This run uses the IHP SG13G2 PDK with a modified .lib file. The gates' delay, capacitance and power values were changed, so the results differ from those of the original IHP SG13G2. The other PDK files (.lef, .gds, wire RC) are unchanged.

### src/rtl/mc_control.sv
// mc_control: multicycle MIPS-subset control unit.
//   Sequences lw, sw, R-type, addi, beq and j through a Moore FSM and drives
//   the datapath selects and write strobes. Unsupported op/funct pulse illegal.
// Ports:
//   clk          rising-edge clock
//   reset_n      asynchronous active-low reset
//   op           instruction[31:26]
//   funct        instruction[5:0]
//   zero         ALU result-equals-zero flag
//   alu_control  ALU F code (000 AND, 001 OR, 010 ADD, 110 SUB, 111 SLT)
//   alu_src_a    0=PC, 1=register A
//   alu_src_b    00=B, 01=4, 10=sign-ext imm, 11=sign-ext imm<<2
//   pc_src       00=ALU result, 01=ALUOut, 10=jump target
//   iord, ir_write, mem_write, reg_write, reg_dst, mem_to_reg, pc_en
//                datapath strobes/selects
//   illegal      one-cycle pulse on unsupported op or funct
module mc_control (
  input  logic       clk,
  input  logic       reset_n,
  input  logic [5:0] op,
  input  logic [5:0] funct,
  input  logic       zero,
  output logic [2:0] alu_control,
  output logic       alu_src_a,
  output logic [1:0] alu_src_b,
  output logic [1:0] pc_src,
  output logic       iord,
  output logic       ir_write,
  output logic       mem_write,
  output logic       reg_write,
  output logic       reg_dst,
  output logic       mem_to_reg,
  output logic       pc_en,
  output logic       illegal
);

  typedef enum logic [3:0] {
    FETCH   = 4'd0,
    DECODE  = 4'd1,
    MEMADR  = 4'd2,
    MEMRD   = 4'd3,
    MEMWB   = 4'd4,
    MEMWR   = 4'd5,
    EXECUTE = 4'd6,
    ALUWB   = 4'd7,
    BRANCH  = 4'd8,
    ADDIEXE = 4'd9,
    ADDIWB  = 4'd10,
    JUMP    = 4'd11
  } state_t;

  localparam logic [5:0] OP_LW   = 6'b100011;
  localparam logic [5:0] OP_SW   = 6'b101011;
  localparam logic [5:0] OP_RTYP = 6'b000000;
  localparam logic [5:0] OP_BEQ  = 6'b000100;
  localparam logic [5:0] OP_ADDI = 6'b001000;
  localparam logic [5:0] OP_J    = 6'b000010;

  state_t     state;
  state_t     state_next;
  logic       ir_write_s;
  logic       mem_write_s;
  logic       reg_write_s;
  logic       illegal_s;
  logic       pc_write;
  logic       branch;
  logic [2:0] funct_ctl;
  logic       funct_ok;

  always_ff @(posedge clk or negedge reset_n) begin
    if (!reset_n) state <= FETCH;
    else          state <= state_next;
  end

  always_comb begin
    funct_ctl = 3'b010;
    funct_ok  = 1'b1;
    case (funct)
      6'b100000: funct_ctl = 3'b010;
      6'b100010: funct_ctl = 3'b110;
      6'b100100: funct_ctl = 3'b000;
      6'b100101: funct_ctl = 3'b001;
      6'b101010: funct_ctl = 3'b111;
      default:   funct_ok  = 1'b0;
    endcase
  end

  always_comb begin
    state_next  = FETCH;
    alu_control = 3'b010;
    alu_src_a   = 1'b0;
    alu_src_b   = 2'b00;
    pc_src      = 2'b00;
    iord        = 1'b0;
    ir_write_s  = 1'b0;
    mem_write_s = 1'b0;
    reg_write_s = 1'b0;
    reg_dst     = 1'b0;
    mem_to_reg  = 1'b0;
    pc_write    = 1'b0;
    branch      = 1'b0;
    illegal_s   = 1'b0;
    case (state)
      FETCH: begin
        ir_write_s = 1'b1;
        alu_src_b  = 2'b01;
        pc_write   = 1'b1;
        state_next = DECODE;
      end
      DECODE: begin
        alu_src_b = 2'b11;
        case (op)
          OP_LW, OP_SW: state_next = MEMADR;
          OP_RTYP:      state_next = EXECUTE;
          OP_BEQ:       state_next = BRANCH;
          OP_ADDI:      state_next = ADDIEXE;
          OP_J:         state_next = JUMP;
          default:      illegal_s  = 1'b1;
        endcase
      end
      MEMADR: begin
        alu_src_a  = 1'b1;
        alu_src_b  = 2'b10;
        state_next = (op == OP_LW) ? MEMRD : MEMWR;
      end
      MEMRD: begin
        iord       = 1'b1;
        state_next = MEMWB;
      end
      MEMWB: begin
        mem_to_reg  = 1'b1;
        reg_write_s = 1'b1;
      end
      MEMWR: begin
        iord        = 1'b1;
        mem_write_s = 1'b1;
      end
      EXECUTE: begin
        alu_src_a   = 1'b1;
        alu_control = funct_ctl;
        illegal_s   = ~funct_ok;
        state_next  = ALUWB;
      end
      ALUWB: begin
        reg_dst     = 1'b1;
        // An unsupported funct already flagged illegal in EXECUTE; drop its write-back.
        reg_write_s = funct_ok;
      end
      BRANCH: begin
        alu_src_a   = 1'b1;
        alu_control = 3'b110;
        pc_src      = 2'b01;
        branch      = 1'b1;
      end
      ADDIEXE: begin
        alu_src_a  = 1'b1;
        alu_src_b  = 2'b10;
        state_next = ADDIWB;
      end
      ADDIWB: begin
        reg_write_s = 1'b1;
      end
      JUMP: begin
        pc_src   = 2'b10;
        pc_write = 1'b1;
      end
      default: state_next = FETCH;
    endcase
  end

  // Reset holds state at FETCH, whose strobes must not fire while reset is low.
  assign ir_write  = ir_write_s  & reset_n;
  assign mem_write = mem_write_s & reset_n;
  assign reg_write = reg_write_s & reset_n;
  assign illegal   = illegal_s   & reset_n;
  assign pc_en     = (pc_write | (branch & zero)) & reset_n;

endmodule

### config.mk
export PLATFORM = ihp-sg13g2
export DESIGN_NAME = mc_control
export DESIGN_NICKNAME = d
export VERILOG_FILES = /design/src/rtl/mc_control.sv
export SDC_FILE = /design/constraint.sdc
export NUM_CORES = 1
export LEC_CHECK = 0
export ABC_AREA = 1
export BUFFER_PORTS_ARGS = -buffer_cell sg13g2_buf_4
export CAP_MARGIN = 5
export CORE_AREA = 20 20 83 86
export DETAILED_ROUTE_END_ITERATION = 8
export DIE_AREA = 0 0 103 106
export HOLD_SLACK_MARGIN = 0.15
export LIB_FILES = /design/modified/sg13g2_stdcell_typ_1p20V_25C.lib
export PLACE_DENSITY_LB_ADDON = 0.08
export SYNTH_ARGS = -nofsm -noshare
export SYNTH_HDL_FRONTEND = slang
export SYNTH_SLANG_ARGS = --single-unit
### constraint.sdc
create_clock -name clk -period 1.2 [get_ports clk]
set_input_delay 0.12 -clock clk [delete_from_list [all_inputs] [get_ports clk]]
set_output_delay 0.12 -clock clk [all_outputs]
set_load 0.1 [all_outputs]
### ihp-sg13g2_excerpts/config.mk
# Some lines of ihp-sg13g2/config.mk
# The design's config.mk overrides what is set with ?=.
export DONT_USE_CELLS += \
sg13g2_lgcp_1 \
sg13g2_sighold \
sg13g2_slgcp_1 \
sg13g2_dfrbp_2
export MIN_ROUTING_LAYER    ?= Metal2
export MAX_ROUTING_LAYER    ?= Metal5
### ihp-sg13g2_excerpts/tech.lef
# Some lines of ihp-sg13g2/lef/sg13g2_tech.lef
LAYER Metal1
  TYPE ROUTING ;
  DIRECTION HORIZONTAL ;
  PITCH 0.42 ;
  WIDTH 0.16 ;
END Metal1
LAYER Metal2
  TYPE ROUTING ;
  DIRECTION VERTICAL ;
  PITCH 0.48 ;
  WIDTH 0.20 ;
END Metal2
LAYER Metal3
  TYPE ROUTING ;
  DIRECTION HORIZONTAL ;
  PITCH 0.42 ;
  WIDTH 0.20 ;
END Metal3
LAYER Metal4
  TYPE ROUTING ;
  DIRECTION VERTICAL ;
  PITCH 0.48 ;
  WIDTH 0.20 ;
END Metal4
LAYER Metal5
  TYPE ROUTING ;
  DIRECTION HORIZONTAL ;
  PITCH 0.42 ;
  WIDTH 0.20 ;
END Metal5
# Some lines of ihp-sg13g2/lef/sg13g2_stdcell.lef
SITE CoreSite
  CLASS CORE ;
  SIZE 0.48 BY 3.78 ;
END CoreSite
### ihp-sg13g2_excerpts/setRC.tcl
# Some lines of ihp-sg13g2/setRC.tcl
# kohm/um and pF/um, for estimates until the routed wires are extracted.
set_layer_rc -layer Metal2 -resistance 2.53519E-03 -capacitance 1.69121E-04
set_layer_rc -layer Metal3 -resistance 1.54329E-03 -capacitance 1.82832E-04
set_layer_rc -layer Metal4 -resistance 6.31424E-04 -capacitance 1.66454E-04
set_layer_rc -layer Metal5 -resistance 6.84051E-04 -capacitance 8.57431E-05
set_wire_rc -signal -resistance 2.07259E-03 -capacitance 1.73072E-04
set_wire_rc -clock -resistance 2.48603E-03 -capacitance 1.44812E-04
### ihp-sg13g2_excerpts/modified/cells.lib
/* modified .lib (not the original values) */
/* Excerpt of the modified library that the flow read. Cells: for some kinds of gate, the type with
   the most total area after synthesis. Some cells of the worst setup path after layout are
   included. Delay tables are given for some arcs of that path, cut to the rows and columns near its
   slews and loads. Further tables are examples, with their first few index points only. Everything
   else is left out. */
/* /design/modified/sg13g2_stdcell_typ_1p20V_25C.lib (modified) */
library (sg13g2_stdcell_typ_1p20V_25C) {
  delay_model : table_lookup;
  capacitive_load_unit (1,pf);
  leakage_power_unit : "1pW";
  time_unit : "1ns";
  voltage_unit : "1V";
  nom_voltage : 1.2;
  power_lut_template (POWER_7x7ds1) {
    variable_1 : input_transition_time;
    variable_2 : total_output_net_capacitance;
  }
  lu_table_template (TIMING_DELAY_7x7ds1) {
    variable_1 : input_net_transition;
    variable_2 : total_output_net_capacitance;
  }
  power_lut_template (passive_POWER_7x1ds1) {
    variable_1 : input_transition_time;
  }
  cell (sg13g2_a21oi_1) {
    area : 9.072;
    cell_leakage_power : 105.319;
    pin (Y) {
      direction : "output";
      function : "!((A1*A2)+B1)";
      timing () {
        related_pin : "A1";
        timing_sense : negative_unate;
        timing_type : combinational;
        cell_rise (TIMING_DELAY_7x7ds1) {
          index_1 ("0.0186, 0.0966");
          index_2 ("0.001, 0.0234");
          values ( \
            "0.0694271, 0.26448", \
            "0.107519, 0.31252" \
          );
        }
      }
    }
    pin (A1) {
      direction : "input";
      capacitance : 0.00394824;
    }
    pin (A2) {
      direction : "input";
      capacitance : 0.00399483;
    }
    pin (B1) {
      direction : "input";
      capacitance : 0.00377056;
    }
  }
  cell (sg13g2_buf_16) {
    area : 45.36;
    pin (X) {
      direction : "output";
      function : "A";
      timing () {
        related_pin : "A";
        timing_sense : positive_unate;
        timing_type : combinational;
        cell_rise (TIMING_DELAY_7x7ds1) {
          index_1 ("0.0186, 0.0966, 0.174");
          index_2 ("0.001, 0.3744");
          values ( \
            "0.0850738, 0.197512", \
            "0.142287, 0.25654", \
            "0.1794, 0.296716" \
          );
        }
      }
    }
    pin (A) {
      direction : "input";
      capacitance : 0.0148334;
    }
  }
  cell (sg13g2_dfrbpq_1) {
    area : 48.9888;
    cell_leakage_power : 245.048;
    pin (Q) {
      direction : "output";
      function : "IQ";
    }
    pin (CLK) {
      direction : "input";
      capacitance : 0.00299125;
      internal_power () {
        rise_power (passive_POWER_7x1ds1) {
          index_1 ("0.0186, 0.0966");
          values ( \
            "0.0123724, 0.0119398" \
          );
        }
      }
    }
    pin (D) {
      direction : "input";
      capacitance : 0.00153319;
    }
    pin (RESET_B) {
      direction : "input";
      capacitance : 0.00549359;
    }
    ff (IQ,IQN) {
      clear : "RESET_B'";
      clocked_on : "CLK";
      next_state : "D";
    }
  }
  cell (sg13g2_dfrbpq_2) {
    area : 50.8032;
    pin (Q) {
      direction : "output";
      function : "IQ";
      timing () {
        related_pin : "CLK";
        timing_sense : non_unate;
        timing_type : rising_edge;
        cell_fall (TIMING_DELAY_7x7ds1) {
          index_1 ("0.0186, 0.0966, 0.174");
          index_2 ("0.001, 0.0468");
          values ( \
            "0.166796, 0.229169", \
            "0.204373, 0.266674", \
            "0.229688, 0.291984" \
          );
        }
      }
    }
    pin (CLK) {
      direction : "input";
      capacitance : 0.00300138;
    }
    pin (D) {
      direction : "input";
      capacitance : 0.00153714;
    }
    pin (RESET_B) {
      direction : "input";
      capacitance : 0.00554118;
    }
    ff (IQ,IQN) {
      clear : "RESET_B'";
      clocked_on : "CLK";
      next_state : "D";
    }
  }
  cell (sg13g2_inv_1) {
    area : 5.4432;
    cell_leakage_power : 53.5527;
    pin (Y) {
      direction : "output";
      function : "!(A)";
    }
    pin (A) {
      direction : "input";
      capacitance : 0.00355564;
    }
  }
  cell (sg13g2_inv_8) {
    area : 18.144;
    pin (Y) {
      direction : "output";
      function : "!(A)";
      timing () {
        related_pin : "A";
        timing_sense : negative_unate;
        timing_type : combinational;
        cell_rise (TIMING_DELAY_7x7ds1) {
          index_1 ("0.0186, 0.0966");
          index_2 ("0.001, 0.1872");
          values ( \
            "0.0271106, 0.140482", \
            "0.0498823, 0.210845" \
          );
        }
      }
    }
    pin (A) {
      direction : "input";
      capacitance : 0.0278389;
    }
  }
  cell (sg13g2_nand2_1) {
    area : 7.2576;
    cell_leakage_power : 72.3086;
    pin (Y) {
      direction : "output";
      function : "!(A*B)";
      internal_power () {
        related_pin : "B";
        rise_power (POWER_7x7ds1) {
          index_1 ("0.0186, 0.0966, 0.174");
          index_2 ("0.001, 0.0234, 0.039");
          values ( \
            "0.00251278, 0.00270283, 0.00267104", \
            "0.00231626, 0.00252747, 0.00253417", \
            "0.00246613, 0.00244804, 0.00249584" \
          );
        }
      }
    }
    pin (A) {
      direction : "input";
      capacitance : 0.00357855;
    }
    pin (B) {
      direction : "input";
      capacitance : 0.00369287;
    }
  }
  cell (sg13g2_nand2_2) {
    area : 10.8864;
    pin (Y) {
      direction : "output";
      function : "!(A*B)";
      timing () {
        related_pin : "B";
        timing_sense : negative_unate;
        timing_type : combinational;
        cell_fall (TIMING_DELAY_7x7ds1) {
          index_1 ("0.0186, 0.0966, 0.174");
          index_2 ("0.001, 0.0468");
          values ( \
            "0.0439371, 0.174472", \
            "0.0751357, 0.2229", \
            "0.0926515, 0.264231" \
          );
        }
      }
    }
    pin (A) {
      direction : "input";
      capacitance : 0.00693361;
    }
    pin (B) {
      direction : "input";
      capacitance : 0.00708428;
    }
  }
  cell (sg13g2_nor2_1) {
    area : 7.2576;
    cell_leakage_power : 59.7049;
    pin (Y) {
      direction : "output";
      function : "!(A+B)";
      internal_power () {
        related_pin : "B";
        rise_power (POWER_7x7ds1) {
          index_1 ("0.0186, 0.0966");
          index_2 ("0.001, 0.0234");
          values ( \
            "0.00210409, 0.00249764", \
            "0.00202551, 0.00225905" \
          );
        }
      }
    }
    pin (A) {
      direction : "input";
      capacitance : 0.00322312;
    }
    pin (B) {
      direction : "input";
      capacitance : 0.0030942;
    }
  }
  cell (sg13g2_nor2b_2) {
    area : 12.7008;
    pin (Y) {
      direction : "output";
      function : "!(A+!B_N)";
      timing () {
        related_pin : "A";
        timing_sense : negative_unate;
        timing_type : combinational;
        cell_rise (TIMING_DELAY_7x7ds1) {
          index_1 ("0.0186, 0.0966");
          index_2 ("0.001, 0.0468");
          values ( \
            "0.0310291, 0.168587", \
            "0.0518184, 0.204265" \
          );
        }
      }
    }
    pin (A) {
      direction : "input";
      capacitance : 0.00601195;
    }
    pin (B_N) {
      direction : "input";
      capacitance : 0.0028413;
    }
  }
  cell (sg13g2_o21ai_1) {
    area : 9.072;
    cell_leakage_power : 79.7832;
    pin (Y) {
      direction : "output";
      function : "!((A1+A2)*B1)";
      timing () {
        related_pin : "A1";
        timing_sense : negative_unate;
        timing_type : combinational;
        cell_rise (TIMING_DELAY_7x7ds1) {
          index_1 ("0.0186, 0.0966, 0.174");
          index_2 ("0.001, 0.0234");
          values ( \
            "0.0668415, 0.223627", \
            "0.0953483, 0.256032", \
            "0.113884, 0.283765" \
          );
        }
      }
    }
    pin (A1) {
      direction : "input";
      capacitance : 0.00414701;
    }
    pin (A2) {
      direction : "input";
      capacitance : 0.00410894;
    }
    pin (B1) {
      direction : "input";
      capacitance : 0.00394784;
    }
  }
  cell (sg13g2_xnor2_1) {
    area : 14.5152;
    cell_leakage_power : 136.337;
    pin (Y) {
      direction : "output";
      function : "!(A^B)";
      timing () {
        related_pin : "A";
        timing_sense : non_unate;
        timing_type : combinational;
        cell_rise (TIMING_DELAY_7x7ds1) {
          index_1 ("0.0186, 0.0966");
          index_2 ("0.001, 0.0234, 0.039");
          values ( \
            "0.0718029, 0.246068, 0.364778", \
            "0.108158, 0.28853, 0.40772" \
          );
        }
      }
    }
    pin (A) {
      direction : "input";
      capacitance : 0.00680237;
    }
    pin (B) {
      direction : "input";
      capacitance : 0.00615686;
    }
  }
}
# results with the modified .lib
Word level (Yosys, flattened, before mapping)
Cells that the tools add are included.
{"block": "totals", "wordCells": 59, "ff_bits": 4, "inputBits": 15, "out_inout_bits": 16}
{"block": "classes", "n_eq_ne": 21, "n_bitwise": 8, "reduce_logical": 10, "muxes": 19}
{"op": "$eq A6 B6 Y1 const B", "count": 7}
{"op": "$pmux W4 S6", "count": 1}
{"op": "$pmux W4 S5", "count": 1}
{"op": "$eq A4 B3 Y1 const B", "count": 4}
{"op": "$eq A4 B4 Y1 const B", "count": 4}
{"op": "$pmux W3 S4", "count": 1}
{"op": "$mux W1", "count": 10}
{"op": "$reduce_or A2 Y1", "count": 5}
{"op": "$eq A4 B2 Y1 const B", "count": 2}
{"op": "$and A1 B1 Y1", "count": 6}
{"op": "$eq A6 B2 Y1 const B", "count": 1}
{"op": "$eq A6 B3 Y1 const B", "count": 1}
{"op": "$eq A6 B4 Y1 const B", "count": 1}
{"op": "$logic_not A6 Y1", "count": 1}
{"op": "$pmux W2 S3", "count": 1}
{"op": "$pmux W3 S2", "count": 1}
{"op": "$reduce_or A6 Y1", "count": 1}
{"op": "$reduce_or A5 Y1", "count": 1}
{"op": "$eq A4 B1 Y1 const B", "count": 1}
{"op": "$logic_not A4 Y1", "count": 1}
{"op": "$pmux W1 S2", "count": 2}
{"op": "$pmux W2 S2", "count": 1}
{"op": "$reduce_or A4 Y1", "count": 1}
{"op": "$mux W3", "count": 1}
{"op": "other kinds (2)", "count": 2}

Logic depth before layout (Yosys ltp)
{"block": "logic_depth", "depth_word": 6, "ltp_mapped": 9}

Least setup slack after synthesis
Ideal clock, no wire load.
{"block": "synth_timing", "path_type": "reg-to-output", "from": "reg state[3]", "to": "out pc_en", "path_stages_with_launch": 7, "path_slack_ps": -1533, "arrival_time_ps": 2613, "path_cell_list": "dfrbpq_1 > inv_4 > nor2_1 > inv_1 > nor3_1 > nor2_1 > a21oi_1"}
{"block": "synth_via", "elab_chain_len": 5, "elab_cells_between_ends": 9, "cone_classes": "eq/ne (2); mux (2); bitwise (3); reduce/logical (2)"}
{"element": "from (decl)", "line_no": "59", "rtl": "state_t state;"}
{"element": "from (signal assigned)", "line_no": "72", "rtl": "else state <= state_next;"}
{"element": "$eq A4 B4 Y1 / $logic_not A4 Y1 (equally long branches)", "line_no": "103", "rtl": "case (state)"}
{"element": "$reduce_or A2 Y1 (no line) / $mux W1 (equally long branches)"}
{"element": "$mux W1 / $and A1 B1 Y1 (equally long branches)", "line_no": "103, 176"}
{"element": "$or A1 B1 Y1 (*)", "line_no": "176", "rtl": "assign pc_en = (pc_write | (branch & zero)) & reset_n;"}
{"element": "$and A1 B1 Y1 (*)", "line_no": "176"}
{"element": "to (decl)", "line_no": "33", "rtl": "output logic pc_en,"}
Mark *: on every way between the ends. The rest lies on a longest branch, timed or not.

Final worst setup path
{"block": "layout_timing", "from": "reg state[3]", "to": "out alu_control[0]"}
{"block": "layout_via", "elab_chain_len": 2, "elab_cells_between_ends": 3, "cone_classes": "eq/ne (2); mux (1)"}
{"element": "$eq A4 B4 Y1 / $eq A4 B3 Y1 (equally long branches)", "line_no": "103"}
{"element": "$pmux W3 S2 (*)", "line_no": "103"}
{"element": "to (decl)", "line_no": "23", "rtl": "output logic [2:0] alu_control,"}
Marks and branches as above.

Cells and area after synthesis, for the excerpt's cell types
{"cell_type": "dfrbpq_1", "count": 4, "total_area_um2": 196.0}
{"cell_type": "nor2_1", "count": 23, "total_area_um2": 166.9}
{"cell_type": "nand2_1", "count": 10, "total_area_um2": 72.6}
{"cell_type": "inv_1", "count": 9, "total_area_um2": 49.0}
{"cell_type": "o21ai_1", "count": 5, "total_area_um2": 45.4}
{"cell_type": "nand2_2", "count": 4, "total_area_um2": 43.5}
{"cell_type": "a21oi_1", "count": 2, "total_area_um2": 18.1}
{"cell_type": "xnor2_1", "count": 1, "total_area_um2": 14.5}
{"cell_type": "nor2b_2", "count": 1, "total_area_um2": 12.7}
{"cell_type": "types not in the excerpt (8)", "count": 36, "total_area_um2": 335.7}
{"cell_type": "total", "count": 95, "total_area_um2": 954.4}

Slew, load and delay along the final worst setup path
With extracted wires. A load is pins plus wire; the timer also models wire resistance, so a delay can differ from the table's value at that load.
{"block": "layout_launch", "path_type": "reg-to-output", "launch_clk_at_ns": 0.2260}
{"cell_type": "dfrbpq_2", "arc": "CLK->Q", "edge_in_out": "rise->fall", "input_wire_delay_ns": 0.0000, "input_slew_ns": 0.0598, "output_load_pF": 0.0276, "cell_delay_ns": 0.2226, "out_arrival_ns": 0.4487}
{"cell_type": "inv_4", "arc": "A->Y", "edge_in_out": "fall->rise", "input_wire_delay_ns": 0.0003, "input_slew_ns": 0.0547, "output_load_pF": 0.0148, "cell_delay_ns": 0.0586, "out_arrival_ns": 0.5076}
{"cell_type": "nand2_2", "arc": "A->Y", "edge_in_out": "rise->fall", "input_wire_delay_ns": 0.0001, "input_slew_ns": 0.0466, "output_load_pF": 0.0106, "cell_delay_ns": 0.0759, "out_arrival_ns": 0.5836}
{"cell_type": "inv_2", "arc": "A->Y", "edge_in_out": "fall->rise", "input_wire_delay_ns": 0.0001, "input_slew_ns": 0.0610, "output_load_pF": 0.0076, "cell_delay_ns": 0.0634, "out_arrival_ns": 0.6471}
{"cell_type": "nand2_2", "arc": "A->Y", "edge_in_out": "rise->fall", "input_wire_delay_ns": 0.0000, "input_slew_ns": 0.0497, "output_load_pF": 0.0317, "cell_delay_ns": 0.1425, "out_arrival_ns": 0.7896}
{"cell_type": "inv_4", "arc": "A->Y", "edge_in_out": "fall->rise", "input_wire_delay_ns": 0.0004, "input_slew_ns": 0.1400, "output_load_pF": 0.0195, "cell_delay_ns": 0.0946, "out_arrival_ns": 0.8846}
{"cell_type": "nand2_2", "arc": "B->Y", "edge_in_out": "rise->fall", "input_wire_delay_ns": 0.0002, "input_slew_ns": 0.0753, "output_load_pF": 0.0098, "cell_delay_ns": 0.0942, "out_arrival_ns": 0.9789}
{"cell_type": "nor2b_2", "arc": "A->Y", "edge_in_out": "fall->rise", "input_wire_delay_ns": 0.0001, "input_slew_ns": 0.0806, "output_load_pF": 0.0067, "cell_delay_ns": 0.0662, "out_arrival_ns": 1.0452}
{"cell_type": "nor2_2", "arc": "A->Y", "edge_in_out": "rise->fall", "input_wire_delay_ns": 0.0000, "input_slew_ns": 0.0559, "output_load_pF": 0.0282, "cell_delay_ns": 0.0772, "out_arrival_ns": 1.1225}
{"cell_type": "inv_8", "arc": "A->Y", "edge_in_out": "fall->rise", "input_wire_delay_ns": 0.0002, "input_slew_ns": 0.0745, "output_load_pF": 0.0164, "cell_delay_ns": 0.0556, "out_arrival_ns": 1.1783}
{"cell_type": "buf_16", "arc": "A->X", "edge_in_out": "rise->rise", "input_wire_delay_ns": 0.0002, "input_slew_ns": 0.0425, "output_load_pF": 0.1021, "cell_delay_ns": 0.1326, "out_arrival_ns": 1.3111}
{"block": "layout_capture", "arrival_time_ns": 1.3123, "required_ns": 1.0800, "path_slack_ns": -0.2323}

# results with the modified .lib
==> flow_summary.ini <==
[clock_tree]
clk_latency_ns = 0.23
numCtsBuffers = 3
cts_tree = built
clockBufferDepth = 2
clk_pin_slew_ns = 0.06
cts.htree.levels = 1
cts_root_buf = buf_2
cts.sinks = 4

[floorplan]
io_pins = 31
tap_cells = 0
die_area_um2 = 10900
initial_utilization = 0.253
die_x_um = 103
core-area_um2 = 3770
die_h_um = 106
fp-row-count = 16

[sta]
worst_pin_slew_ns = 0.241
min_period_ns = 1.43
timing.hold.ws_ns = 0.246
final.setup.tns_ns = -1.94
fin_ws_ns = -0.232
relSlewSlack = 0.904
skew_ns = 0.0102
period_share = 1.19
drv_fanout = 0
hold_violations = 0
rsz0062_at_grt = true
finalSetupViolCount = 13
drv_slew = 0
maxClockFrequency_mhz = 698

[detailed_routing]
antenna_left = 0
drc_errors = 0
avgViaCountPerCell = 4.50
dr.pass1.iters = 4
wl_per_cell_um = 19.0
vias = 747
drt_iter0_drc = 43
wl_um = 3150

[grt]
grt_max_degree = 7
antenna_found_initial = 0
grt_pass1_vias = 832
overflow = 0
grt_pass1_wl_um = 5000
grt_usage = 0.0420

[cells_and_area]
regMostFlops = state
reg.largest.list = state x4
antenna_cells = 0
fin_area_um2 = 2110
nets = 182
drive_above_1_share = 0.476
area_growth_pct = 121
largest_reg_flops = 4

[power_and_ir_drop]
p_leak_uw = 0.0816
power.density_nw_per_um2 = 711
max-vdd-ir-drop_mv = 13.2

[setup_path]
endpoint_kind = output pin
worst-path-max-fanout = 5
slowest_delay_ns = 0.22
crit_path_start = state[3]$_DFF_PN0_
path_class = reg -> out
worstPathArrival_ns = 1.31
cp_top_family = simple AND/OR/NAND/NOR gates
r2r_start = state[3]$_DFF_PN0_
cp.required_ns = 1.08
crit_path_cell_trace = inv_4 -> nand2_2 -> inv_2 -> nand2_2 -> inv_4 -> nand2_2 -> nor2b_2 -> nor2_2 -> inv_8 -> buf_16
crit_buf_inv = 5
cp-start-kind = register
cp_slowest_cell = dfrbpq_2
crit_path_frequent_cell = nand2_2

[synthesis]
synth_top_area_frac = 0.205
synth-simple-area-share = 0.612
synth_warnings = 1
yosysSeqAreaShare = 0.205
synth_xor_area_frac = 0.0152
yosysUniqueCellTypes = 17
synth_fp_nets = 110
synth_comb_area_leader = simple AND/OR/NAND/NOR gates
syn_inst = 95
ys_ff_latch = 4
yosysTopAreaCell = dfrbpq_1
netlist_area_um2 = 954
yosys-top-cells-area = dfrbpq_1, nor2_1, nor3_1, nand2_1, nor2b_1
syn_avg_cell_area_um2 = 10.0
synth_compound_area_frac = 0.0665
synthMuxAreaShare = 0

[worst_hold_path]
hp-class = in -> reg
min_from = op[3]

[place]
gp_congestion = 0.518
port_buffers = 30
dpl-instance-area_um2 = 1710
dp_hpwl_um = 2520

[outcome]
violations = negative setup slack
outcome = finished, violations left

[run]
cap_viol_max_count = 0
==> worst min-delay path, cell delays in order <==
cell,delay (ns)
buf_4,0.12
nand3b_1,0.10
nand3_1,0.08
==> power by group <==
group          switching [uW]  internal (uW)
registers                31.7            256
logic                     607            498
clock network            39.3           70.1
total                     678            824
==> cell families after synthesis <==
| kind of cell | after synthesis |
|---|---|
| and+or+nand+nor | 69 |
| DFF | 4 |
| buffers and inverters | 14 |
| AOI/OAI and AO/OA | 7 |
| xor gates and xnor gates | 1 |
==> cell usage after synthesis <==
| master | n |
|---|---|
| nand3_1 | 7 |
| inv_4 | 3 |
| nor2_1 | 23 |
| nand2_2 | 4 |
| nor2b_2 | 1 |
| a21oi_1 | 2 |
| o21ai_1 | 5 |
| inv_1 | 9 |
| dfrbpq_1 | 4 |
| nor2_2 | 2 |
| nand3b_1 | 1 |
| nand2b_1 | 3 |
| nor2b_1 | 8 |
| nand2_1 | 10 |
| xnor2_1 | 1 |
| inv_2 | 2 |
| nor3_1 | 10 |
==> cells in the final DEF, fill, tap and decap left out, drive strengths merged <==
cell type / instances
nand3b: 1
inv: 14
o21ai: 5
nor2b: 9
a21oi: 2
nand3: 7
nand2: 14
dfrbpq: 4
xnor2: 1
buf: 69
nand2b: 3
nor2: 25
nor3: 10
dlygate4sd3: 2
==> stage by stage <==
step           setup WS (ns)  std cells  total power (uW)  utilization
6_report              -0.232        166              1500        0.560
5_1_grt               -0.346        166              1570        0.560
4_1_cts               -0.233        164              1480        0.533
3_5_place_dp          -0.115        158              1170        0.454
3_3_place_gp         -0.0886        158              1170        0.454
2_1_floorplan         -0.589         95               853            -
==> final timing paths <==
check / endpoint / slack, ns / cells past startpoint
worst min-delay path: state[1]$_DFF_PN0_ / 0.25 / 3
worst min register to register: state[3]$_DFF_PN0_ / 0.44 / 2
worst max register to register: state[1]$_DFF_PN0_ / 0.10 / 6
worst max-delay path: alu_control[0] / -0.23 / 10
min in group asynchronous: state[0]$_DFF_PN0_ / 0.76 / 2
max in group asynchronous: state[1]$_DFF_PN0_ / 0.42 / 2
==> area by class of cell <==
class                   count  area [um2]
multi-input cells          77         751
inverters                  14         123
repair buffers             67        1000
clock buffers               4        34.5
fillers                   235        1660
flip-flops and latches      4         203
==> metal layers <==
layer	up-vias	track usage	wire, um
Metal1	446	-	-
Metal2	295	0.116	1840
Metal3	6	0.0602	1240
Metal4	0	0	70
Metal5	-	0	0
==> repair_timing <==
action	4_1_cts	5_1_grt
pin swaps	4	6
hold endpoints to repair	0	2
setup buffers	2	2
setup endpoints to repair	16	17
resized for setup	30	10
hold buffers	0	2
No activity file was read; power rests on OpenSTA's default activity.
